==> config.mk <==
export PLATFORM = asap7
export DESIGN_NAME = ulpb_tx_sequencer
export DESIGN_NICKNAME = d
export VERILOG_FILES = /design/src/rtl/ulpb_tx_sequencer_pkg.sv /design/src/rtl/ulpb_tx_buf.sv /design/src/rtl/ulpb_tx_sequencer.sv
export SDC_FILE = /design/constraint.sdc
export NUM_CORES = 1
export LEC_CHECK = 0
export ABC_AREA = 1
export BUFFER_PORTS_ARGS = -buffer_cell BUFx2_ASAP7_75t_R
export CAP_MARGIN = 10
export CORE_MARGIN = 1
export CORE_UTILIZATION = 35
export CORNER = BC
export DETAILED_ROUTE_END_ITERATION = 16
export SETUP_SLACK_MARGIN = 20.0
export SLEW_MARGIN = 0
export SYNTH_ARGS = -nofsm -noshare
export SYNTH_HDL_FRONTEND = slang
export SYNTH_SLANG_ARGS = --single-unit
==> constraint.sdc <==
# times in ps, capacitances in fF
create_clock -name CLK -period 349 [get_ports CLK]
set_input_delay 17.45 -clock CLK [delete_from_list [all_inputs] [get_ports CLK]]
set_output_delay 17.45 -clock CLK [all_outputs]
set_load 3 [all_outputs]
==> src/rtl/ulpb_tx_sequencer_pkg.sv <==
// Shared types for the ULPB TX sequencer: buffer entry layout and FSM states.
// Bus widths normally come from include/ulpb_def.v; local defaults apply when it is absent.
`ifndef ADDR_WIDTH
`define ADDR_WIDTH 8
`endif
`ifndef DATA_WIDTH
`define DATA_WIDTH 32
`endif

package ulpb_tx_sequencer_pkg;

  localparam int ADDR_W = `ADDR_WIDTH;
  localparam int DATA_W = `DATA_WIDTH;

  typedef struct packed {
    logic              prio;
    logic [ADDR_W-1:0] addr;
    logic              last;
    logic [DATA_W-1:0] data;
  } tx_entry_t;

  localparam int ENTRY_W = $bits(tx_entry_t);

  typedef enum logic [2:0] {
    S_IDLE     = 3'd0,
    S_LOAD     = 3'd1,
    S_WAIT_ACK = 3'd2,
    S_ACK_LOW  = 3'd3,
    S_RESP     = 3'd4,
    S_RESP_CLR = 3'd5,
    S_DISCARD  = 3'd6
  } tx_state_t;

endpackage

==> src/rtl/ulpb_tx_buf.sv <==
// Message buffer: words from msg_start up to rd_ptr stay resident so an in-flight
// message can be replayed or skipped; only commit frees them.
module ulpb_tx_buf
  import ulpb_tx_sequencer_pkg::*;
#(
  parameter int DEPTH = 16
) (
  input  logic               CLK,
  input  logic               RESET,
  input  logic               wr_en,
  input  logic [ENTRY_W-1:0] wr_entry,
  input  logic               rd_adv,
  input  logic               rd_rewind,
  input  logic               commit,
  output logic [ENTRY_W-1:0] rd_entry,
  output logic               full
);

  localparam int AW = $clog2(DEPTH);
  localparam logic [AW:0] FULL_OCC = (AW+1)'(DEPTH);

  logic [AW:0]        wr_ptr;
  logic [AW:0]        rd_ptr;
  logic [AW:0]        msg_start;
  logic [AW:0]        occupancy;
  logic [ENTRY_W-1:0] mem [DEPTH];

  always_ff @(posedge CLK or negedge RESET) begin
    if (!RESET) begin
      wr_ptr    <= '0;
      rd_ptr    <= '0;
      msg_start <= '0;
    end else begin
      if (wr_en)
        wr_ptr <= wr_ptr + 1'b1;
      if (rd_rewind)
        rd_ptr <= msg_start;
      else if (rd_adv)
        rd_ptr <= rd_ptr + 1'b1;
      // A commit issued while stepping past the final word frees that word too.
      if (commit)
        msg_start <= rd_adv ? rd_ptr + 1'b1 : rd_ptr;
    end
  end

  always_ff @(posedge CLK) begin
    if (wr_en)
      mem[wr_ptr[AW-1:0]] <= wr_entry;
  end

  assign rd_entry  = mem[rd_ptr[AW-1:0]];
  assign occupancy = wr_ptr - msg_start;
  assign full      = (occupancy == FULL_OCC);

endmodule

==> src/rtl/ulpb_tx_sequencer.sv <==
// Feeds buffered messages into the ULPB node TX handshake and resolves SUCC/FAIL.
// Define ULPB_TX_RETRY_EN to replay failed messages up to MAX_RETRY times before dropping.
module ulpb_tx_sequencer
  import ulpb_tx_sequencer_pkg::*;
#(
  parameter int DEPTH = 16
`ifdef ULPB_TX_RETRY_EN
  , parameter int MAX_RETRY = 3
`endif
) (
  input  logic              CLK,
  input  logic              RESET,
  input  logic              WR_EN,
  input  logic [ADDR_W-1:0] WR_ADDR,
  input  logic [DATA_W-1:0] WR_DATA,
  input  logic              WR_LAST,
  input  logic              WR_PRIO,
  output logic              FULL,
  output logic              BUSY,
  output logic              MSG_DONE,
  output logic              MSG_ERR,
  output logic [ADDR_W-1:0] TX_ADDR,
  output logic [DATA_W-1:0] TX_DATA,
  output logic              TX_PEND,
  output logic              TX_REQ,
  output logic              TX_PRIORITY,
  input  logic              TX_ACK,
  input  logic              TX_SUCC,
  input  logic              TX_FAIL,
  output logic              TX_RESP_ACK
);

  localparam int CW = $clog2(DEPTH) + 1;

  tx_state_t          state, state_nxt;
  logic [CW-1:0]      msg_cnt, msg_cnt_nxt;
  logic               wr_accept, msg_inc, msg_dec;
  logic               wr_first;
  logic [ADDR_W-1:0]  msg_addr;
  logic               msg_prio;
  tx_entry_t          wr_e, rd_e;
  logic [ENTRY_W-1:0] wr_vec, rd_vec;
  logic               rd_adv, rd_rewind, commit;
  logic               cur_last, cur_last_nxt;
  logic               fail_seen, fail_nxt;
  logic [ADDR_W-1:0]  tx_addr_nxt;
  logic [DATA_W-1:0]  tx_data_nxt;
  logic               tx_pend_nxt, tx_req_nxt, tx_prio_nxt, resp_ack_nxt;
  logic               done_nxt, err_nxt, busy_nxt;
`ifdef ULPB_TX_RETRY_EN
  localparam int RW = $clog2(MAX_RETRY + 2);
  logic [RW-1:0]      retry, retry_nxt;
`endif

  assign wr_accept = WR_EN && !FULL;
  assign msg_inc   = wr_accept && WR_LAST;

  // Address and priority belong to the message, so later words reuse the first word's.
  always_ff @(posedge CLK or negedge RESET) begin
    if (!RESET)
      wr_first <= 1'b1;
    else if (wr_accept)
      wr_first <= WR_LAST;
  end

  always_ff @(posedge CLK) begin
    if (wr_accept && wr_first) begin
      msg_addr <= WR_ADDR;
      msg_prio <= WR_PRIO;
    end
  end

  always_comb begin
    wr_e.prio = wr_first ? WR_PRIO : msg_prio;
    wr_e.addr = wr_first ? WR_ADDR : msg_addr;
    wr_e.last = WR_LAST;
    wr_e.data = WR_DATA;
  end

  assign wr_vec = wr_e;
  assign rd_e   = rd_vec;

  ulpb_tx_buf #(
    .DEPTH (DEPTH)
  ) u_buf (
    .CLK       (CLK),
    .RESET     (RESET),
    .wr_en     (wr_accept),
    .wr_entry  (wr_vec),
    .rd_adv    (rd_adv),
    .rd_rewind (rd_rewind),
    .commit    (commit),
    .rd_entry  (rd_vec),
    .full      (FULL)
  );

  always_ff @(posedge CLK or negedge RESET) begin
    if (!RESET) begin
      state       <= S_IDLE;
      msg_cnt     <= '0;
      cur_last    <= 1'b0;
      fail_seen   <= 1'b0;
      TX_ADDR     <= '0;
      TX_DATA     <= '0;
      TX_PEND     <= 1'b0;
      TX_REQ      <= 1'b0;
      TX_PRIORITY <= 1'b0;
      TX_RESP_ACK <= 1'b0;
      MSG_DONE    <= 1'b0;
      MSG_ERR     <= 1'b0;
      BUSY        <= 1'b0;
    end else begin
      state       <= state_nxt;
      msg_cnt     <= msg_cnt_nxt;
      cur_last    <= cur_last_nxt;
      fail_seen   <= fail_nxt;
      TX_ADDR     <= tx_addr_nxt;
      TX_DATA     <= tx_data_nxt;
      TX_PEND     <= tx_pend_nxt;
      TX_REQ      <= tx_req_nxt;
      TX_PRIORITY <= tx_prio_nxt;
      TX_RESP_ACK <= resp_ack_nxt;
      MSG_DONE    <= done_nxt;
      MSG_ERR     <= err_nxt;
      BUSY        <= busy_nxt;
    end
  end

`ifdef ULPB_TX_RETRY_EN
  always_ff @(posedge CLK or negedge RESET) begin
    if (!RESET)
      retry <= '0;
    else
      retry <= retry_nxt;
  end
`endif

  always_comb begin
    state_nxt    = state;
    tx_addr_nxt  = TX_ADDR;
    tx_data_nxt  = TX_DATA;
    tx_pend_nxt  = TX_PEND;
    tx_prio_nxt  = TX_PRIORITY;
    tx_req_nxt   = TX_REQ;
    resp_ack_nxt = TX_RESP_ACK;
    cur_last_nxt = cur_last;
    fail_nxt     = fail_seen;
    done_nxt     = 1'b0;
    err_nxt      = 1'b0;
    rd_adv       = 1'b0;
    rd_rewind    = 1'b0;
    commit       = 1'b0;
    msg_dec      = 1'b0;
`ifdef ULPB_TX_RETRY_EN
    retry_nxt    = retry;
`endif
    case (state)
      S_IDLE: begin
        if (msg_cnt != '0)
          state_nxt = S_LOAD;
      end
      S_LOAD: begin
        if (TX_FAIL) begin
          tx_req_nxt = 1'b0;
          state_nxt  = S_RESP;
        end else begin
          tx_addr_nxt  = rd_e.addr;
          tx_data_nxt  = rd_e.data;
          tx_prio_nxt  = rd_e.prio;
          tx_pend_nxt  = ~rd_e.last;
          cur_last_nxt = rd_e.last;
          tx_req_nxt   = 1'b1;
          state_nxt    = S_WAIT_ACK;
        end
      end
      S_WAIT_ACK: begin
        if (TX_FAIL) begin
          tx_req_nxt = 1'b0;
          state_nxt  = S_RESP;
        end else if (TX_ACK) begin
          tx_req_nxt = 1'b0;
          rd_adv     = 1'b1;
          state_nxt  = S_ACK_LOW;
        end
      end
      S_ACK_LOW: begin
        if (TX_FAIL)
          state_nxt = S_RESP;
        else if (!TX_ACK)
          state_nxt = cur_last ? S_RESP : S_LOAD;
      end
      S_RESP: begin
        if (TX_SUCC || TX_FAIL) begin
          resp_ack_nxt = 1'b1;
          fail_nxt     = TX_FAIL;
          state_nxt    = S_RESP_CLR;
        end
      end
      S_RESP_CLR: begin
        // FAIL wins even if it only overlapped SUCC briefly during the clear.
        fail_nxt = fail_seen | TX_FAIL;
        if (!TX_SUCC && !TX_FAIL) begin
          resp_ack_nxt = 1'b0;
          if (fail_seen) begin
            rd_rewind = 1'b1;
`ifdef ULPB_TX_RETRY_EN
            if (retry < RW'(MAX_RETRY)) begin
              retry_nxt = retry + 1'b1;
              state_nxt = S_IDLE;
            end else begin
              state_nxt = S_DISCARD;
            end
`else
            state_nxt = S_DISCARD;
`endif
          end else begin
            commit    = 1'b1;
            done_nxt  = 1'b1;
            msg_dec   = 1'b1;
            state_nxt = S_IDLE;
`ifdef ULPB_TX_RETRY_EN
            retry_nxt = '0;
`endif
          end
        end
      end
      S_DISCARD: begin
        rd_adv = 1'b1;
        if (rd_e.last) begin
          commit    = 1'b1;
          err_nxt   = 1'b1;
          msg_dec   = 1'b1;
          state_nxt = S_IDLE;
`ifdef ULPB_TX_RETRY_EN
          retry_nxt = '0;
`endif
        end
      end
      default: state_nxt = S_IDLE;
    endcase
    msg_cnt_nxt = msg_cnt + CW'(msg_inc) - CW'(msg_dec);
    busy_nxt    = (state_nxt != S_IDLE) || (msg_cnt_nxt != '0);
  end

endmodule

==> asap7_excerpts/config.mk <==
# Excerpt of asap7/config.mk
# The design's config.mk overrides what is set with ?=.
export DONT_USE_CELLS          = *x1p*_ASAP7* *xp*_ASAP7*
export DONT_USE_CELLS          += SDF* ICG*
export IO_PLACER_H             ?= M4
export IO_PLACER_V             ?= M5
export PLACE_DENSITY ?= 0.60
export MIN_ROUTING_LAYER       ?= M2
export MIN_CLK_ROUTING_LAYER   ?= M4
export MAX_ROUTING_LAYER       ?= M7
==> asap7_excerpts/tech.lef <==
# Excerpt of asap7/lef/asap7_tech_1x_201209.lef
LAYER M2
  TYPE ROUTING ;
  DIRECTION HORIZONTAL ;
  WIDTH 0.018 ;
  PITCH 0.045 0.036 ;
END M2
LAYER M3
  TYPE ROUTING ;
  DIRECTION VERTICAL ;
  PITCH 0.036 ;
  WIDTH 0.018 ;
END M3
LAYER M4
  TYPE ROUTING ;
  DIRECTION HORIZONTAL ;
  PITCH 0.048 ;
  WIDTH 0.024 ;
END M4
LAYER M5
  TYPE ROUTING ;
  DIRECTION VERTICAL ;
  PITCH 0.048 ;
  WIDTH 0.024 ;
END M5
LAYER M6
  TYPE ROUTING ;
  DIRECTION HORIZONTAL ;
  PITCH 0.064 ;
  WIDTH 0.032 ;
END M6
LAYER M7
  TYPE ROUTING ;
  DIRECTION VERTICAL ;
  PITCH 0.064 ;
  WIDTH 0.032 ;
  TYPE ROUTING ;
  DIRECTION VERTICAL ;
END M7
# Excerpt of asap7/lef/asap7sc7p5t_28_R_1x_220121a.lef
SITE asap7sc7p5t
  CLASS CORE ;
  SIZE 0.054 BY 0.270 ;
END asap7sc7p5t
==> asap7_excerpts/setRC.tcl <==
# Excerpt of asap7/setRC.tcl
# kohm/um and fF/um, for estimates until the routed wires are extracted.
set_layer_rc -layer M2 -resistance 4.62311E-02 -capacitance 1.84542E-01
set_layer_rc -layer M3 -resistance 3.63251E-02 -capacitance 1.53955E-01
set_layer_rc -layer M4 -resistance 2.03083E-02 -capacitance 1.89434E-01
set_layer_rc -layer M5 -resistance 1.93005E-02 -capacitance 1.71593E-01
set_layer_rc -layer M6 -resistance 1.18619E-02 -capacitance 1.76146E-01
set_layer_rc -layer M7 -resistance 1.25311E-02 -capacitance 1.47030E-01
set_wire_rc -signal -resistance 3.23151E-02 -capacitance 1.73323E-01
set_wire_rc -clock -resistance 5.13971E-02 -capacitance 1.44549E-01
==> asap7_excerpts/cells.lib <==
/* An excerpt, not the whole library; the values are those that the flow read. Cells: for some kinds
   of gate, the type with the most instances after synthesis of the first run. It also covers part
   of the worst setup path after layout of the first run. Some of that path's arcs have their delay
   table, with only the index points near the path's slews and loads. Further tables are examples,
   with their first few index points only. All files have the units and conditions of the first.
   Everything else is left out. */
/* asap7/lib/NLDM/asap7sc7p5t_AO_RVT_FF_nldm_211120.lib.gz */
library (asap7sc7p5t_AO_RVT_FF_nldm_211120) {
  delay_model : table_lookup;
  capacitive_load_unit (1,ff);
  leakage_power_unit : "1pW";
  time_unit : "1ps";
  voltage_unit : "1V";
  nom_temperature : 0;
  nom_voltage : 0.77;
  operating_conditions (PVT_0P77V_0C) {
    process : 1;
    temperature : 0;
    voltage : 0.77;
  }
  power_lut_template (power_template_7x7_x1) {
    variable_1 : input_transition_time;
    variable_2 : total_output_net_capacitance;
  }
  cell (AO21x1_ASAP7_75t_R) {
    area : 0.08748;
    leakage_power () {
      value : 82.0151;
    }
    pin (Y) {
      direction : output;
      function : "(A1 * A2) + (B)";
      max_capacitance : 46.08;
      internal_power () {
        related_pin : "B";
        when : "(!A1 * !A2)";
        rise_power (power_template_7x7_x1) {
          index_1 ("5, 10");
          index_2 ("0.72, 1.44");
          values ( \
            "0.124563, 0.130423", \
            "0.118582, 0.123404" \
          );
        }
      }
    }
    pin (A1) {
      direction : input;
      capacitance : 0.620008;
    }
    pin (A2) {
      direction : input;
      capacitance : 0.634173;
    }
    pin (B) {
      direction : input;
      capacitance : 0.634463;
    }
  }
}
/* asap7/lib/NLDM/asap7sc7p5t_INVBUF_RVT_FF_nldm_220122.lib.gz */
library (asap7sc7p5t_INVBUF_RVT_FF_nldm_211120) {
  lu_table_template (delay_template_7x7_x1) {
    variable_1 : input_net_transition;
    variable_2 : total_output_net_capacitance;
  }
  cell (BUFx6f_ASAP7_75t_R) {
    area : 0.1458;
    pin (Y) {
      direction : output;
      function : "A";
      max_capacitance : 184.32;
      timing () {
        related_pin : "A";
        timing_sense : positive_unate;
        timing_type : combinational;
        cell_fall (delay_template_7x7_x1) {
          index_1 ("10, 20");
          index_2 ("46.08, 92.16");
          values ( \
            "31.841, 50.0699", \
            "34.9128, 53.1437" \
          );
        }
      }
    }
    pin (A) {
      direction : input;
      capacitance : 1.33316;
    }
  }
}
/* asap7/lib/NLDM/asap7sc7p5t_OA_RVT_FF_nldm_211120.lib.gz */
library (asap7sc7p5t_OA_RVT_FF_nldm_211120) {
  cell (OA21x2_ASAP7_75t_R) {
    area : 0.10206;
    leakage_power () {
      value : 118.393;
    }
    pin (Y) {
      direction : output;
      function : "(A1 * B) + (A2 * B)";
      max_capacitance : 92.16;
    }
    pin (A1) {
      direction : input;
      capacitance : 0.618357;
    }
    pin (A2) {
      direction : input;
      capacitance : 0.64849;
    }
    pin (B) {
      direction : input;
      capacitance : 0.636321;
    }
  }
}
/* asap7/lib/NLDM/asap7sc7p5t_SIMPLE_RVT_FF_nldm_211120.lib.gz */
library (asap7sc7p5t_SIMPLE_RVT_FF_nldm_250407) {
  lu_table_template (delay_template_7x7) {
    variable_1 : input_net_transition;
    variable_2 : total_output_net_capacitance;
  }
  cell (AND3x1_ASAP7_75t_R) {
    area : 0.08748;
    pin (Y) {
      direction : output;
      function : "(A * B * C)";
      max_capacitance : 46.08;
      timing () {
        related_pin : "C";
        timing_sense : positive_unate;
        timing_type : combinational;
        cell_fall (delay_template_7x7) {
          index_1 ("5, 10");
          index_2 ("0.72, 1.44, 2.88");
          values ( \
            "11.4215, 13.3751, 16.9057", \
            "13.1027, 15.0537, 18.5917" \
          );
        }
      }
    }
    pin (A) {
      direction : input;
      capacitance : 0.653322;
    }
    pin (B) {
      direction : input;
      capacitance : 0.612447;
    }
    pin (C) {
      direction : input;
      capacitance : 0.645417;
    }
  }
  cell (NAND2x1_ASAP7_75t_R) {
    area : 0.08748;
    cell_leakage_power : 73.0228;
    leakage_power () {
      value : 73.0228;
    }
    pin (Y) {
      direction : output;
      function : "(!A) + (!B)";
      max_capacitance : 46.08;
      timing () {
        related_pin : "B";
        timing_sense : negative_unate;
        timing_type : combinational;
        cell_rise (delay_template_7x7) {
          index_1 ("80, 160, 320");
          index_2 ("0.72, 1.44");
          values ( \
            "18.2496, 23.0692", \
            "25.8527, 32.0535", \
            "38.1517, 46.3585" \
          );
        }
      }
    }
    pin (A) {
      direction : input;
      capacitance : 1.07898;
    }
    pin (B) {
      direction : input;
      capacitance : 1.08055;
    }
  }
}
/* asap7/lib/NLDM/asap7sc7p5t_SEQ_RVT_FF_nldm_220123.lib */
library (asap7sc7p5t_SEQ_RVT_FF_nldm_220123) {
  lu_table_template (delay_template_7x7) {
    variable_1 : input_net_transition;
    variable_2 : total_output_net_capacitance;
  }
  power_lut_template (passive_power_template_7x1) {
    variable_1 : input_transition_time;
  }
  cell (DFFASRHQNx1_ASAP7_75t_R) {
    area : 0.37908;
    pin (QN) {
      direction : output;
      function : "IQN";
      max_capacitance : 46.08;
      timing () {
        related_pin : "CLK";
        timing_sense : non_unate;
        timing_type : rising_edge;
        cell_rise (delay_template_7x7) {
          index_1 ("5, 10, 20");
          index_2 ("2.88, 5.76");
          values ( \
            "46.3054, 55.9834", \
            "47.8334, 57.5094", \
            "50.5411, 60.2201" \
          );
        }
      }
    }
    pin (CLK) {
      direction : input;
      capacitance : 0.503152;
    }
    pin (D) {
      direction : input;
      capacitance : 0.623429;
    }
    pin (RESETN) {
      direction : input;
      capacitance : 0.802909;
    }
    pin (SETN) {
      direction : input;
      capacitance : 1.16446;
    }
    ff (IQN,IQNN) {
      clear : "!SETN";
      clocked_on : "CLK";
      next_state : "!D";
      preset : "!RESETN";
    }
  }
  cell (DFFHQNx1_ASAP7_75t_R) {
    area : 0.2916;
    leakage_power () {
      value : 150.698;
    }
    pin (QN) {
      direction : output;
      function : "IQN";
      max_capacitance : 46.08;
    }
    pin (CLK) {
      direction : input;
      capacitance : 0.52201;
      internal_power () {
        when : "(!D * !QN)";
        fall_power (passive_power_template_7x1) {
          index_1 ("5, 10");
          values ( \
            "0.729938, 0.724046" \
          );
        }
      }
    }
    pin (D) {
      direction : input;
      capacitance : 0.62135;
    }
    ff (IQN,IQNN) {
      clocked_on : "CLK";
      next_state : "!D";
    }
  }
}
[After elaboration in Yosys (flattened, before gate mapping)]
Memories as Yosys holds them, arrays and structs flattened.
Index checks and enable logic that the tools add are counted.
Storage, ports and cells
  bits in registers: 82
  RAM bits: 672
  input bits: 48
  output and inout port bits: 48
  memories kept: 1
Memory list
  u_buf.mem: words 16, width 42, rd ports 1, clocked after Yosys merged registers in 0, write ports 1, RTL line ulpb_tx_buf.sv:26  | logic [ENTRY_W-1:0] mem [DEPTH];
Operators by class
  add/sub/neg operators: 5
  equality and inequality tests: 10
  muxes and demuxes: 39
  bitwise logic cells: 3
  reductions and logical operators: 19
Operators with widths (number)
  $mux 3: 11
  $pmux 3 s7: 1
  $mux 1: 19
  $add 5x1->5 const B: 2
  $mux 5: 2
  $pmux 1 s2: 5
  $reduce_bool 5->1: 2
  $eq 3x3->1 const B: 3
  $mux 8: 1
  $eq 3x2->1 const B: 2
  $reduce_and 2->1: 3
  $add 5x1->5: 1
  $eq 5x5->1 const B: 1
  $sub 5x1->5: 1
  $sub 5x5->5: 1
  $logic_and 1x1->1: 4
  $ne 2x2->1 const B: 2
  $reduce_bool 2->1: 2
  $eq 3x1->1 const B: 1
  $logic_not 1->1: 3
  $logic_not 3->1: 1
  $ne 3x3->1 const B: 1
  $reduce_and 3->1: 1
  $reduce_bool 3->1: 1
  3 further kinds: 5

[Logic depth before layout (Yosys ltp)]
Gate-level depths: netlist of the first run.
  depth after elaboration: 9
  gate-level depth with buffers: 19
  gate-level depth less buffers: 17

[Hierarchy]
From an unflattened synthesis of the first run, not the netlist that was laid out.
Second synthesis, totals
  cell total of the unflattened synthesis: 4053
  area total of the unflattened synthesis: 540.437 um^2
Modules (own cells, without submodules)
  ulpb_tx_buf: instances 1, cells an instance 3688, area an instance 490.311 um^2
  ulpb_tx_sequencer: instances 1, cells an instance 365, area an instance 50.126 um^2

[Worst setup path after synthesis of the first run]
No wires, ideal clock.
  path kind: reg2reg
  start: reg u_buf.wr_ptr[0]
  end: reg BUSY
  library setup time: 15.4 ps
  data arrival time: 344.6 ps
  required time: 333.6 ps
  slack: -10.9 ps
  stages on the path, launching flop included: 19
  buffers on the path: 1
  path through: DFFASRHQNx1 -> XOR2x1 -> INVx1 -> AND3x1 -> AOI21x1 -> BUFx6f -> NAND2x1 -> INVx1 -> NAND3x1 -> AOI21x1 -> FAx1 -> INVx1 -> NOR2x1 -> AO21x1 -> XOR2x2 -> NOR2x1 -> NAND3x1 -> NOR3x1 -> OAI21x1
On the way
  cells in the longest elaborated chain, start to end: 9
Ends and longest elaborated chain
  start, declared: RTL line ulpb_tx_buf.sv:22  | logic [AW:0] wr_ptr;
  start signal, assigned: RTL line ulpb_tx_buf.sv:35  | wr_ptr <= wr_ptr + 1'b1;
  $sub 5x5->5: RTL line ulpb_tx_buf.sv:52  | assign occupancy = wr_ptr - msg_start;
  $eq 5x5->1: RTL line ulpb_tx_buf.sv:53  | assign full = (occupancy == FULL_OCC);
  $logic_not 1->1: RTL line ulpb_tx_sequencer.sv:55  | assign wr_accept = WR_EN && !FULL;
  $logic_and 1x1->1: RTL line ulpb_tx_sequencer.sv:55
  $logic_and 1x1->1: RTL line ulpb_tx_sequencer.sv:56  | assign msg_inc = wr_accept && WR_LAST;
  $add 5x1->5: RTL line ulpb_tx_sequencer.sv:241  | msg_cnt_nxt = msg_cnt + CW'(msg_inc) - CW'(msg_dec);
  $sub 5x1->5: RTL line ulpb_tx_sequencer.sv:241
  net msg_cnt_nxt[3]: RTL line ulpb_tx_sequencer.sv:36  | logic [CW-1:0] msg_cnt, msg_cnt_nxt;
  $reduce_bool 5->1: RTL line ulpb_tx_sequencer.sv:242  | busy_nxt = (state_nxt != S_IDLE) || (msg_cnt_nxt != '0);
  $logic_or 1x1->1: RTL line ulpb_tx_sequencer.sv:242
  net busy_nxt: RTL line ulpb_tx_sequencer.sv:49  | logic done_nxt, err_nxt, busy_nxt;
  end signal, assigned: RTL line ulpb_tx_sequencer.sv:125  | BUSY <= busy_nxt;
  end, declared: RTL line ulpb_tx_sequencer.sv:19  | output logic BUSY,
The timed path passes the listed nets, and every way through them passes these cells.
A chain may end at the register's enable or synchronous reset.

[Worst setup path in the final report of the first run]
  start: reg u_buf.msg_start[1]
  end: mem u_buf.mem[1][2] (netlist name)
On the way
  cells in the longest elaborated chain, start to end: 6
Ends and longest elaborated chain
  start, declared: RTL line ulpb_tx_buf.sv:24  | logic [AW:0] msg_start;
  start signal, assigned: RTL line ulpb_tx_buf.sv:42  | msg_start <= rd_adv ? rd_ptr + 1'b1 : rd_ptr;
  $sub 5x5->5: RTL line ulpb_tx_buf.sv:52
  $eq 5x5->1: RTL line ulpb_tx_buf.sv:53
  $logic_not 1->1: RTL line ulpb_tx_sequencer.sv:55
  $logic_and 1x1->1: RTL line ulpb_tx_sequencer.sv:55
  $mux 1: RTL line ulpb_tx_buf.sv:47  | if (wr_en)
  $mux 1 (implied by the code): RTL line ulpb_tx_buf.sv:48  | mem[wr_ptr[AW-1:0]] <= wr_entry;
  end, declared: RTL line ulpb_tx_buf.sv:26
No other way between the ends.

[Cells and area after synthesis of the first run, for the excerpt's cell types]
Instances and area
  DFFHQNx1: number 681, area of all instances 198.580 um^2
  AO21x1: number 637, area of all instances 55.725 um^2
  OA21x2: number 514, area of all instances 52.459 um^2
  NAND2x1: number 453, area of all instances 39.628 um^2
  DFFASRHQNx1: number 73, area of all instances 27.673 um^2
  AND3x1: number 52, area of all instances 4.549 um^2
  BUFx6f: number 18, area of all instances 2.624 um^2
  types not in the excerpt (28): number 1430, area of all instances 124.309 um^2
  all cells: number 3858, area of all instances 505.547 um^2

[Worst setup path after layout of the first run, arc by arc]
Extracted parasitics: loads include the wires, and delays are computed at the effective capacitance, not at the whole load.
Start of the path
  path kind: reg2reg
  launch clock arrival: 75.1 ps
Arc by arc
  DFFASRHQNx1: timing arc CLK -> QN, transitions rise -> rise, wire delay to the input 0.0 ps, input slew 14.9 ps, load 3.37 fF, arc delay 50.7 ps
  XNOR2x2: timing arc B -> Y, transitions rise -> fall, wire delay to the input 0.2 ps, input slew 30.8 ps, load 0.67 fF, arc delay 27.7 ps
  AND3x1: timing arc C -> Y, transitions fall -> fall, wire delay to the input 0.0 ps, input slew 6.8 ps, load 2.05 fF, arc delay 15.4 ps
  AOI21x1: timing arc A1 -> Y, transitions fall -> rise, wire delay to the input 0.2 ps, input slew 12.8 ps, load 3.54 fF, arc delay 16.1 ps
  BUFx6f: timing arc A -> Y, transitions rise -> rise, wire delay to the input 0.2 ps, input slew 26.1 ps, load 49.48 fF, arc delay 22.7 ps
  AND3x4: timing arc A -> Y, transitions rise -> rise, wire delay to the input 6.3 ps, input slew 61.6 ps, load 32.73 fF, arc delay 44.1 ps
  NAND2x2: timing arc B -> Y, transitions rise -> fall, wire delay to the input 18.4 ps, input slew 82.9 ps, load 2.18 fF, arc delay 12.8 ps
  BUFx6f: timing arc A -> Y, transitions fall -> fall, wire delay to the input 0.1 ps, input slew 19.8 ps, load 64.40 fF, arc delay 23.5 ps
  NAND2x1: timing arc B -> Y, transitions fall -> rise, wire delay to the input 57.2 ps, input slew 179.9 ps, load 0.75 fF, arc delay 27.7 ps
  OA21x2: timing arc B -> Y, transitions rise -> rise, wire delay to the input 0.1 ps, input slew 30.3 ps, load 0.66 fF, arc delay 19.0 ps
End of the path
  data arrival time: 417.5 ps
  required time: 410.6 ps
  slack: -6.9 ps

==> impl_metrics.toml, run 1 <==
[run_status]
status = "complete, but fails checks"
violations = "negative setup slack"

[critical_path]
crit_chain = "XNOR2x2 > AND3x1 > AOI21x1 > BUFx6f > AND3x4 > NAND2x2 > BUFx6f > NAND2x1 > OA21x2"
path_class = "reg -> reg"
cp-start-kind = "flop"
r2r-start = "u_buf.msg_start[1]"
crit_end = "u_buf.mem[1][2]"
critPathCaptureType = "flop"
r2r_slack_ps = -7
crit_arrival_ps = 417
cp_common_cell = "BUFx6f"
r2r-end = "u_buf.mem[1][2]"
crit_slowest_cell = "DFFASRHQNx1"
cp-startpoint = "u_buf.msg_start[1]"
crit_path_max_incr_delay_ps = 51
cp_max_fo = 52
required_ps = 411
ff2ff_path_depth = 9

[routing]
drc = 0
wl_m2_um = 5306
drt-wirelength-per-cell_um = 2.937
num_vias = 35620
ant_nets = 0
drt_wl_total_um = 13160
vias_per_cell = 7.949
m4_length_um = 1018
dr_wl_m3_um = 6620
drtIter0Drc = 706
firstDrtPassIters = 4

[cts]
cts_sinks = 754
clockBufferDepth = 3
clkTransAtPathRegs_ps = 15
insertion_delay_ps = 75
tritoncts = "built"
clockRootBuffer = "BUFx8"
htreeDepth = 2
cts_buffers = 40

[yosys]
syn_avg_cell_area_um2 = 0.1310
ys_seq_area_share_pct = 44.75
ys.warnings.count = 1
synthCells = 3858
dominantRegCellSynth = "DFFHQNx1"
yosysUniqueCellTypes = 35
async_reset_ff_share_pct = 9.682
ys_seq_elements = 754
syn_area_um2 = 505.5

[grt]
gr-usage-all-layers_pct = 9.445
grt_max_degree = 110
gr-usage-m3_pct = 20.29
use_m2_pct = 22.91
grt_pass1_wl_um = 18900
grt_busiest_layer = "M2"
grt_pass1_vias = 30666
grt_overflow = 0
m4_usage_pct = 1.220

[placement]
post-dp-hpwl_um = 7782
placed_area_um2 = 514.0
port_buffers = 95
gp_congestion = 0.5507

[layout]
fillCellCount = 6811
area_growth_pct = 9.027
fin_nets = 4149
final_util_pct = 38.41
drive_gt1_share_pct = 27.80
stdcell_area_um2 = 551.2
final_common_cell = "DFFHQNx1"
antenna_cells = 0
mostFrequentLayoutCells = "DFFHQNx1, AO21x1, OA21x2"

[floorplanning]
start_util_pct = 35.23
num_rows = 140
core_area_um2 = 1435
dieHeight_um = 40.01
dieArea_um2 = 1600
die_w_um = 40.01
pin_count = 96

[sta]
worst_pin_slew_ps = 298.9
hold_viol_final = 0
max_freq_ghz = 2.810
setup_viol = 13
min_period_ps = 355.9
slew_violations = 0
worst_slack_ps = -6.862
min_period_over_period_pct = 102.0
max_slew_margin_pct = 6.609
grt_setup_unrepaired = "true"
finClkSkew_ps = 8.359

[flow_run]
maxCapViolations = 0

[power]
p_leak_nw = 319.2
power_mw = 18.03
cellPowerDensity_nw_per_um2 = 32720
vdd_ir_drop_max_mv = 11.56

[worst_hold_path]
hold_class = "in -> async"
cell families after synthesis:
logic type / after synthesis / synth area share, %
simple gates: 802 / 14.12
fa+ha+maj: 1 / 0.04038
other cells: 1 / 0.008652
compound gates: 1578 / 32.00
flops: 754 / 44.75
xor+xnor: 16 / 0.5105
buf+inv: 706 / 8.571
Yosys cell counts, types with 2 or more instances:
master | count | area share, %
AND2x2 | 13 | 0.22
AND3x1 | 52 | 0.90
AO21x1 | 637 | 11
AO221x1 | 102 | 2.9
AOI21x1 | 125 | 2.9
AOI22x1 | 24 | 0.69
BUFx2 | 270 | 3.9
BUFx3 | 43 | 0.74
BUFx4f | 7 | 0.16
BUFx6f | 18 | 0.52
DFFASRHQNx1 | 73 | 5.5
DFFHQNx1 | 681 | 39
INVx1 | 363 | 3.1
INVx2 | 2 | 0.023
NAND2x1 | 453 | 7.8
NAND2x2 | 11 | 0.32
NAND3x1 | 2 | 0.063
NOR2x1 | 263 | 4.6
NOR3x1 | 4 | 0.13
OA211x2 | 34 | 0.78
OA21x2 | 514 | 10
OAI21x1 | 140 | 3.2
OR4x1 | 2 | 0.040
XNOR2x2 | 4 | 0.13
XOR2x2 | 11 | 0.35
worst min path at each step:
stage	to	slack [ps]	cells past startpoint
2_1_floorplan	wr_first	-8	0
3_3_place_gp	u_buf.mem[7][37]	36	1
3_5_place_dp	u_buf.mem[7][37]	36	1
4_1_cts	u_buf.mem[6][14]	0.1	6
5_1_grt	u_buf.mem[6][14]	0.3	6
6_report	u_buf.msg_start[3]	5	5
flip-flops by register name, indices dropped and copies added (netlist names), 3 cells and up:
name / count
u_buf.mem: 672
TX_DATA: 32
TX_ADDR: 8
msg_addr: 8
msg_cnt: 5
u_buf.msg_start: 5
u_buf.rd_ptr: 5
u_buf.wr_ptr: 5
state: 3
metrics by stage:
step	hold slack, ps	cells	setup slack (ps)	TNS [ps]
2_1_floorplan	-8.342	3930	4.864	0
4_1_cts	0.1148	4445	15.91	0
6_report	5.057	4481	-6.862	-41.58
3_5_place_dp	36.03	4171	3.692	0
5_1_grt	0.2591	4481	-2.381	-5.476
3_3_place_gp	35.73	4171	5.250	0
final cells by class:
| cell class | count | area (µm²) | share of cell area, % |
|---|---|---|---|
| Multi-Input combinational cell | 2397 | 236.5 | 42.90 |
| Timing Repair inverter | 2 | 0.1750 | 0.03174 |
| Tap cell | 351 | 10.24 | 1.857 |
| Sequential cell | 754 | 226.3 | 41.05 |
| Clock inverter | 7 | 0.8602 | 0.1561 |
| Inverter | 366 | 16.56 | 3.005 |
| Clock buffer | 65 | 16.55 | 3.002 |
| Timing Repair Buffer | 466 | 40.88 | 7.417 |
| Tie cell | 73 | 3.193 | 0.5793 |
worst max-delay path, delay by kind of cell, from the launching register on:
kind / cells / cell delay [ps]
simple gates: 4 / 100
buf+inv: 2 / 46
flops: 1 / 51
xor+xnor: 1 / 28
compound gates: 2 / 35
where the power goes:
part	internal (mW)	total (mW)	switching [mW]
clock network	1.33	2.52	1.19
logic	4.30	8.45	4.15
registers	6.12	7.06	0.945
total	11.7	18.0	6.29
repair_timing:
| action | in CTS | in global routing |
|---|---|---|
| pin swaps | 5 | 13 |
| setup buffers | 7 | 33 |
| gates cloned | 2 | 3 |
| gates resized for setup | 8 | 30 |
| setup endpoints to repair | 93 | 195 |
| hold endpoints to repair | 529 | 0 |
| hold buffers | 193 | 0 |
routing by layer:
metal  vias up  part of all wire (%)
M1       13210                     -
M2       20418                    40
M3        1811                    50
M4         181                   7.7
M5           0                   1.6
M6           0                     0
M7           -                     0
No activity file was read; power rests on OpenSTA's default activity.
==> run 2: changes to the inputs <==
--- a/config.mk
+++ b/config.mk
@@ -9,10 +9,10 @@
 export BUFFER_PORTS_ARGS = -buffer_cell BUFx2_ASAP7_75t_R
 export CAP_MARGIN = 10
 export CORE_MARGIN = 1
-export CORE_UTILIZATION = 35
+export CORE_UTILIZATION = 56
 export CORNER = BC
 export DETAILED_ROUTE_END_ITERATION = 16
-export SETUP_SLACK_MARGIN = 20.0
+export PLACE_DENSITY = 0.78
 export SLEW_MARGIN = 0
 export SYNTH_ARGS = -nofsm -noshare
 export SYNTH_HDL_FRONTEND = slang
==> impl_metrics.toml, run 2 (synthesis gave the netlist of run 1 again) <==
[critical_path]
cp_top_family = "simple AND/OR/NAND/NOR gates"
critPathCaptureType = "flop"
r2r_slack_ps = -2
crit_path_max_incr_delay_ps = 53
crit_arrival_ps = 415
cp_max_fo = 43
path_class = "reg -> reg"
crit_slowest_cell = "DFFASRHQNx1"
required_ps = 413
crit_chain = "XOR2x1 > INVx1 > AND3x1 > AOI21x1 > BUFx6f > AND2x2 > NAND2x2 > BUFx3 > OA21x2 > BUFx2"
cp-start-kind = "flop"
path_buf_inv = 4

[routing]
ant_nets = 0
drc = 0
num_vias = 35596
drtIter0Drc = 910
vias_per_cell = 8.170
firstDrtPassIters = 7
drt_wl_total_um = 11850
drt-wirelength-per-cell_um = 2.720

[floorplanning]
dieArea_um2 = 1027
die_w_um = 32.05
dieHeight_um = 32.05
core_area_um2 = 890.1
num_rows = 110
pin_count = 96
start_util_pct = 56.80

[power]
power_mw = 17.77
cellPowerDensity_nw_per_um2 = 32700
vdd_ir_drop_max_mv = 9.909
p_leak_nw = 311.4

[grt]
grt_max_degree = 83
grt_overflow = 0
grt_pass1_wl_um = 17760
gr-usage-all-layers_pct = 13.51
grt_pass1_vias = 31277

[sta]
slew_violations = 0
max_slew_margin_pct = 39.43
worst_pin_slew_ps = 193.8
min_period_ps = 351.3
min_period_over_period_pct = 100.7
grt_setup_unrepaired = "true"
finClkSkew_ps = 9.475
max_freq_ghz = 2.846
worst_slack_ps = -2.319
hold_viol_final = 0
setup_viol = 1

[placement]
gp_congestion = 0.5749
pre_cts_ws_ps = 1.810
port_buffers = 95
dp_cells = 4079
post-dp-hpwl_um = 6994

[layout]
mostFrequentLayoutCells = "DFFHQNx1, AO21x1, OA21x2"
area_growth_pct = 7.458
final_util_pct = 61.03
final_common_cell = "DFFHQNx1"
drive_gt1_share_pct = 26.88
antenna_cells = 0
fin_cells = 4357
fin_nets = 4101
largest_reg_flops = 672

[flow_run]
maxCapViolations = 0

[cts]
insertion_delay_ps = 75
tritoncts = "built"
clockBufferDepth = 3
htreeDepth = 2
cts_sinks = 754
clkTransAtPathRegs_ps = 15
cts_buffers = 39
clockRootBuffer = "BUFx8"

[run_status]
status = "complete, but fails checks"
violations = "negative setup slack"

[worst_hold_path]
hold_class = "in -> reg"
==> run 2: changes by cell type in the layout (fill, tap and decap cells not counted), sizes merged <==
cell	change
BUF	-43
CKINVDC	-1
INV	-5
==> run 2: routing by layer <==
metal	vias to the layer above	track usage, %	wire, µm
M2	19637	32.68	4155
M3	2642	28.64	5928
M7	-	0	0
M5	2	2.029	245
M6	0	0	2
M4	203	2.229	1516
M1	13112	-	-
==> run 2: path summary, 6_finish.rpt <==
check                                    from               end  depth (start not counted)
max                        u_buf.msg_start[0]   u_buf.mem[7][3]                         10
max in group asynchronous               RESET              BUSY                          6
min                               WR_DATA[11]  u_buf.mem[2][11]                          6
max reg2reg                u_buf.msg_start[0]   u_buf.mem[7][3]                         10
min reg2reg                  u_buf.mem[3][41]  u_buf.mem[3][41]                          1
min in group asynchronous               RESET        TX_DATA[8]                          6
==> run 2: worst reg2reg max path: cells and delay by family, from the launching register on <==
family                 cells  stage delay (ps)
AO/OA/AOI/OAI              2               38
XOR/XNOR                   1               24
buffers and inverters      4               80
AND/OR/NAND/NOR            3              145
flip-flops                 1               53
==> run 2: area by class of cell <==
class | count | area [µm²]
clock buffers | 67 | 16.55
clock inverters | 3 | 0.5540
fillers | 4507 | 346.9
inverters | 366 | 16.27
multi-input cells | 2397 | 236.4
flip-flops and latches | 754 | 226.3
well taps | 276 | 8.048
tie cells | 73 | 3.193
repair buffers | 421 | 36.03
==> run 2: what timing repair did <==
item	4_1_cts	5_1_grt
endpoints found under the hold margin	565	0
setup endpoints to repair	1	14
setup buffers	0	8
resized for setup	1	7
pin swaps	0	4
gates cloned	0	0
hold buffers	200	0
==> run 2: where the power goes <==
group | internal, mW | switching [mW] | leakage [nW]
sequential | 6.11 | 0.962 | 109
combinational | 4.16 | 4.06 | 185
clock | 1.32 | 1.15 | 16.5
total | 11.6 | 6.17 | 311
==> run 2: per-stage QoR <==
stage	TNS, ps	area, µm²	hold slack, ps
after floorplan	0	508.8	-8.342
final	-2.319	543.3	4.916
after global routing	-4.482	543.3	3.248
after CTS	0	542.4	0.1592
after detailed placement	0	510.7	36.03
after global placement	0	510.7	35.64
==> run 3: changes to the inputs <==
==> constraint.sdc (replaced) <==
# times in ps, capacitances in fF
create_clock -name CLK -period 349 [get_ports CLK]
set_input_delay 69.8 -clock CLK [delete_from_list [all_inputs] [get_ports CLK]]
set_output_delay 69.8 -clock CLK [all_outputs]
set_load 3 [all_outputs]
==> impl_metrics.toml, run 3 (synthesis gave the netlist of run 1 again) <==
[run_status]
status = "finished, final reports clean"

[sta]
min_period_over_period_pct = 98.73
worst_slack_ps = 4.443
min_period_ps = 344.6
worst_pin_slew_ps = 214.4
hold_ws_ps = 8.677
hold_viol_final = 0
max_slew_margin_pct = 33.01
finClkSkew_ps = 8.693
grt_setup_unrepaired = "true"
max_freq_ghz = 2.902
setup_viol = 0
finalSetupTns_ps = 0
slew_violations = 0

[grt]
grt_pass1_vias = 29824
grt_pass1_wl_um = 17280
use_m2_pct = 31.88
grt_overflow = 0
gr-usage-all-layers_pct = 13.21
gr-usage-m3_pct = 28.09
m4_usage_pct = 2.281
grt_busiest_layer = "M2"
grt_max_degree = 90

[routing]
drtIter0Drc = 921
firstDrtPassIters = 4
drt-wirelength-per-cell_um = 2.783
vias_per_cell = 8.291
num_vias = 34547
drt_wl_total_um = 11600
drc = 0
ant_nets = 0

[critical_path]
required_ps = 414
crit_slowest_cell = "AND3x1"
cp-start-kind = "flop"
path_class = "reg -> reg"
r2r-start = "u_buf.wr_ptr[3]"
critPathCaptureType = "flop"
r2r-end = "u_buf.mem[10][22]"
crit_chain = "INVx2 > NAND2x1 > AND3x1 > AOI21x1 > BUFx6f > AND3x1 > NAND2x2 > BUFx6f > NAND2x1 > OA21x2"
crit_arrival_ps = 409
r2r_slack_ps = 4
crit_path_max_incr_delay_ps = 57
ff2ff_path_depth = 10
cp_max_fo = 43

[placement]
post-dp-hpwl_um = 7026
pre_cts_ws_ps = 2.312
gp_congestion = 0.5749
placed_area_um2 = 509.8
port_buffers = 95

[floorplanning]
num_rows = 110
dieHeight_um = 32.05
die_w_um = 32.05
core_area_um2 = 890.1
pin_count = 96
start_util_pct = 56.80
dieArea_um2 = 1027

[layout]
mostFrequentLayoutCells = "DFFHQNx1, AO21x1, OA21x2"
fin_nets = 3911
largest_reg_flops = 672
final_common_cell = "DFFHQNx1"
stdcell_area_um2 = 528.8
antenna_cells = 0
area_growth_pct = 4.591
drive_gt1_share_pct = 23.28
fillCellCount = 4481
final_util_pct = 59.40

[cts]
htreeDepth = 2
cts_buffers = 38
cts_sinks = 754
hold_buffers = 0
clockRootBuffer = "BUFx8"
insertion_delay_ps = 75
clockBufferDepth = 3
tritoncts = "built"
clkTransAtPathRegs_ps = 16

[worst_hold_path]
holdPathEnd = "msg_addr[7]"
hold_start = "WR_ADDR[7]"
worstHoldPathCells = 2
hold_class = "in -> reg"

[power]
cellPowerDensity_nw_per_um2 = 33270
p_leak_nw = 302.1
vdd_ir_drop_max_mv = 12.45

[flow_run]
maxCapViolations = 0
[run 3: through the flow]
| step | cells | power [mW] |
|---|---|---|
| final | 4167 | 17.59 |
| after global placement | 4076 | 15.06 |
| after CTS | 4145 | 17.49 |
| after global routing | 4167 | 18.04 |
| after floorplan | 3930 | 14.18 |
| after detailed placement | 4076 | 15.12 |
[run 3: cell type report]
type	instances	area, µm²	share of cell area (%)
Multi-Input combinational cell	2397	236.3	44.68
Sequential cell	754	226.3	42.79
Timing Repair Buffer	232	22.02	4.164
Inverter	366	16.33	3.088
Clock buffer	60	15.76	2.981
Tap cell	276	8.048	1.522
Tie cell	73	3.193	0.6039
Clock inverter	9	0.8894	0.1682
[run 3: critical path, delay by kind of cell, from the launching register on]
| family | cells | cell delay (ps) |
|---|---|---|
| compound gates | 2 | 34 |
| buf+inv | 3 | 76 |
| flops | 1 | 56 |
| simple gates | 5 | 138 |
[run 3: where the power goes]
group	leakage [nW]	total (mW)	switching [mW]	internal [mW]
clock	16.2	2.45	1.16	1.28
sequential	109	7.06	0.950	6.11
combinational	176	8.08	4.02	4.06
total	302	17.6	6.14	11.5
[run 3: worst max path at each step]
stage                                   end             from
final                     u_buf.mem[10][22]  u_buf.wr_ptr[3]
after CTS                              BUSY  u_buf.rd_ptr[0]
after detailed placement               BUSY  u_buf.rd_ptr[0]
after global placement                 BUSY  u_buf.rd_ptr[0]
after global routing                   BUSY  u_buf.rd_ptr[0]
after floorplan                        BUSY  u_buf.wr_ptr[0]
[run 3: routing by layer]
metal  part of all wire, %  routed length, µm  vias up
M5                     2.0                234        2
M1                       -                  -    12733
M3                      50               5814     2382
M4                      12               1435      224
M2                      35               4112    19206
M6                       0                  0        0
M7                       0                  0        -
[run 3: repair_timing]
action,CTS,global route
pin swaps,0,5
hold endpoints to repair,0,0
setup buffers,0,21
gates cloned,0,1
resized for setup,1,6
setup endpoints to repair,1,17
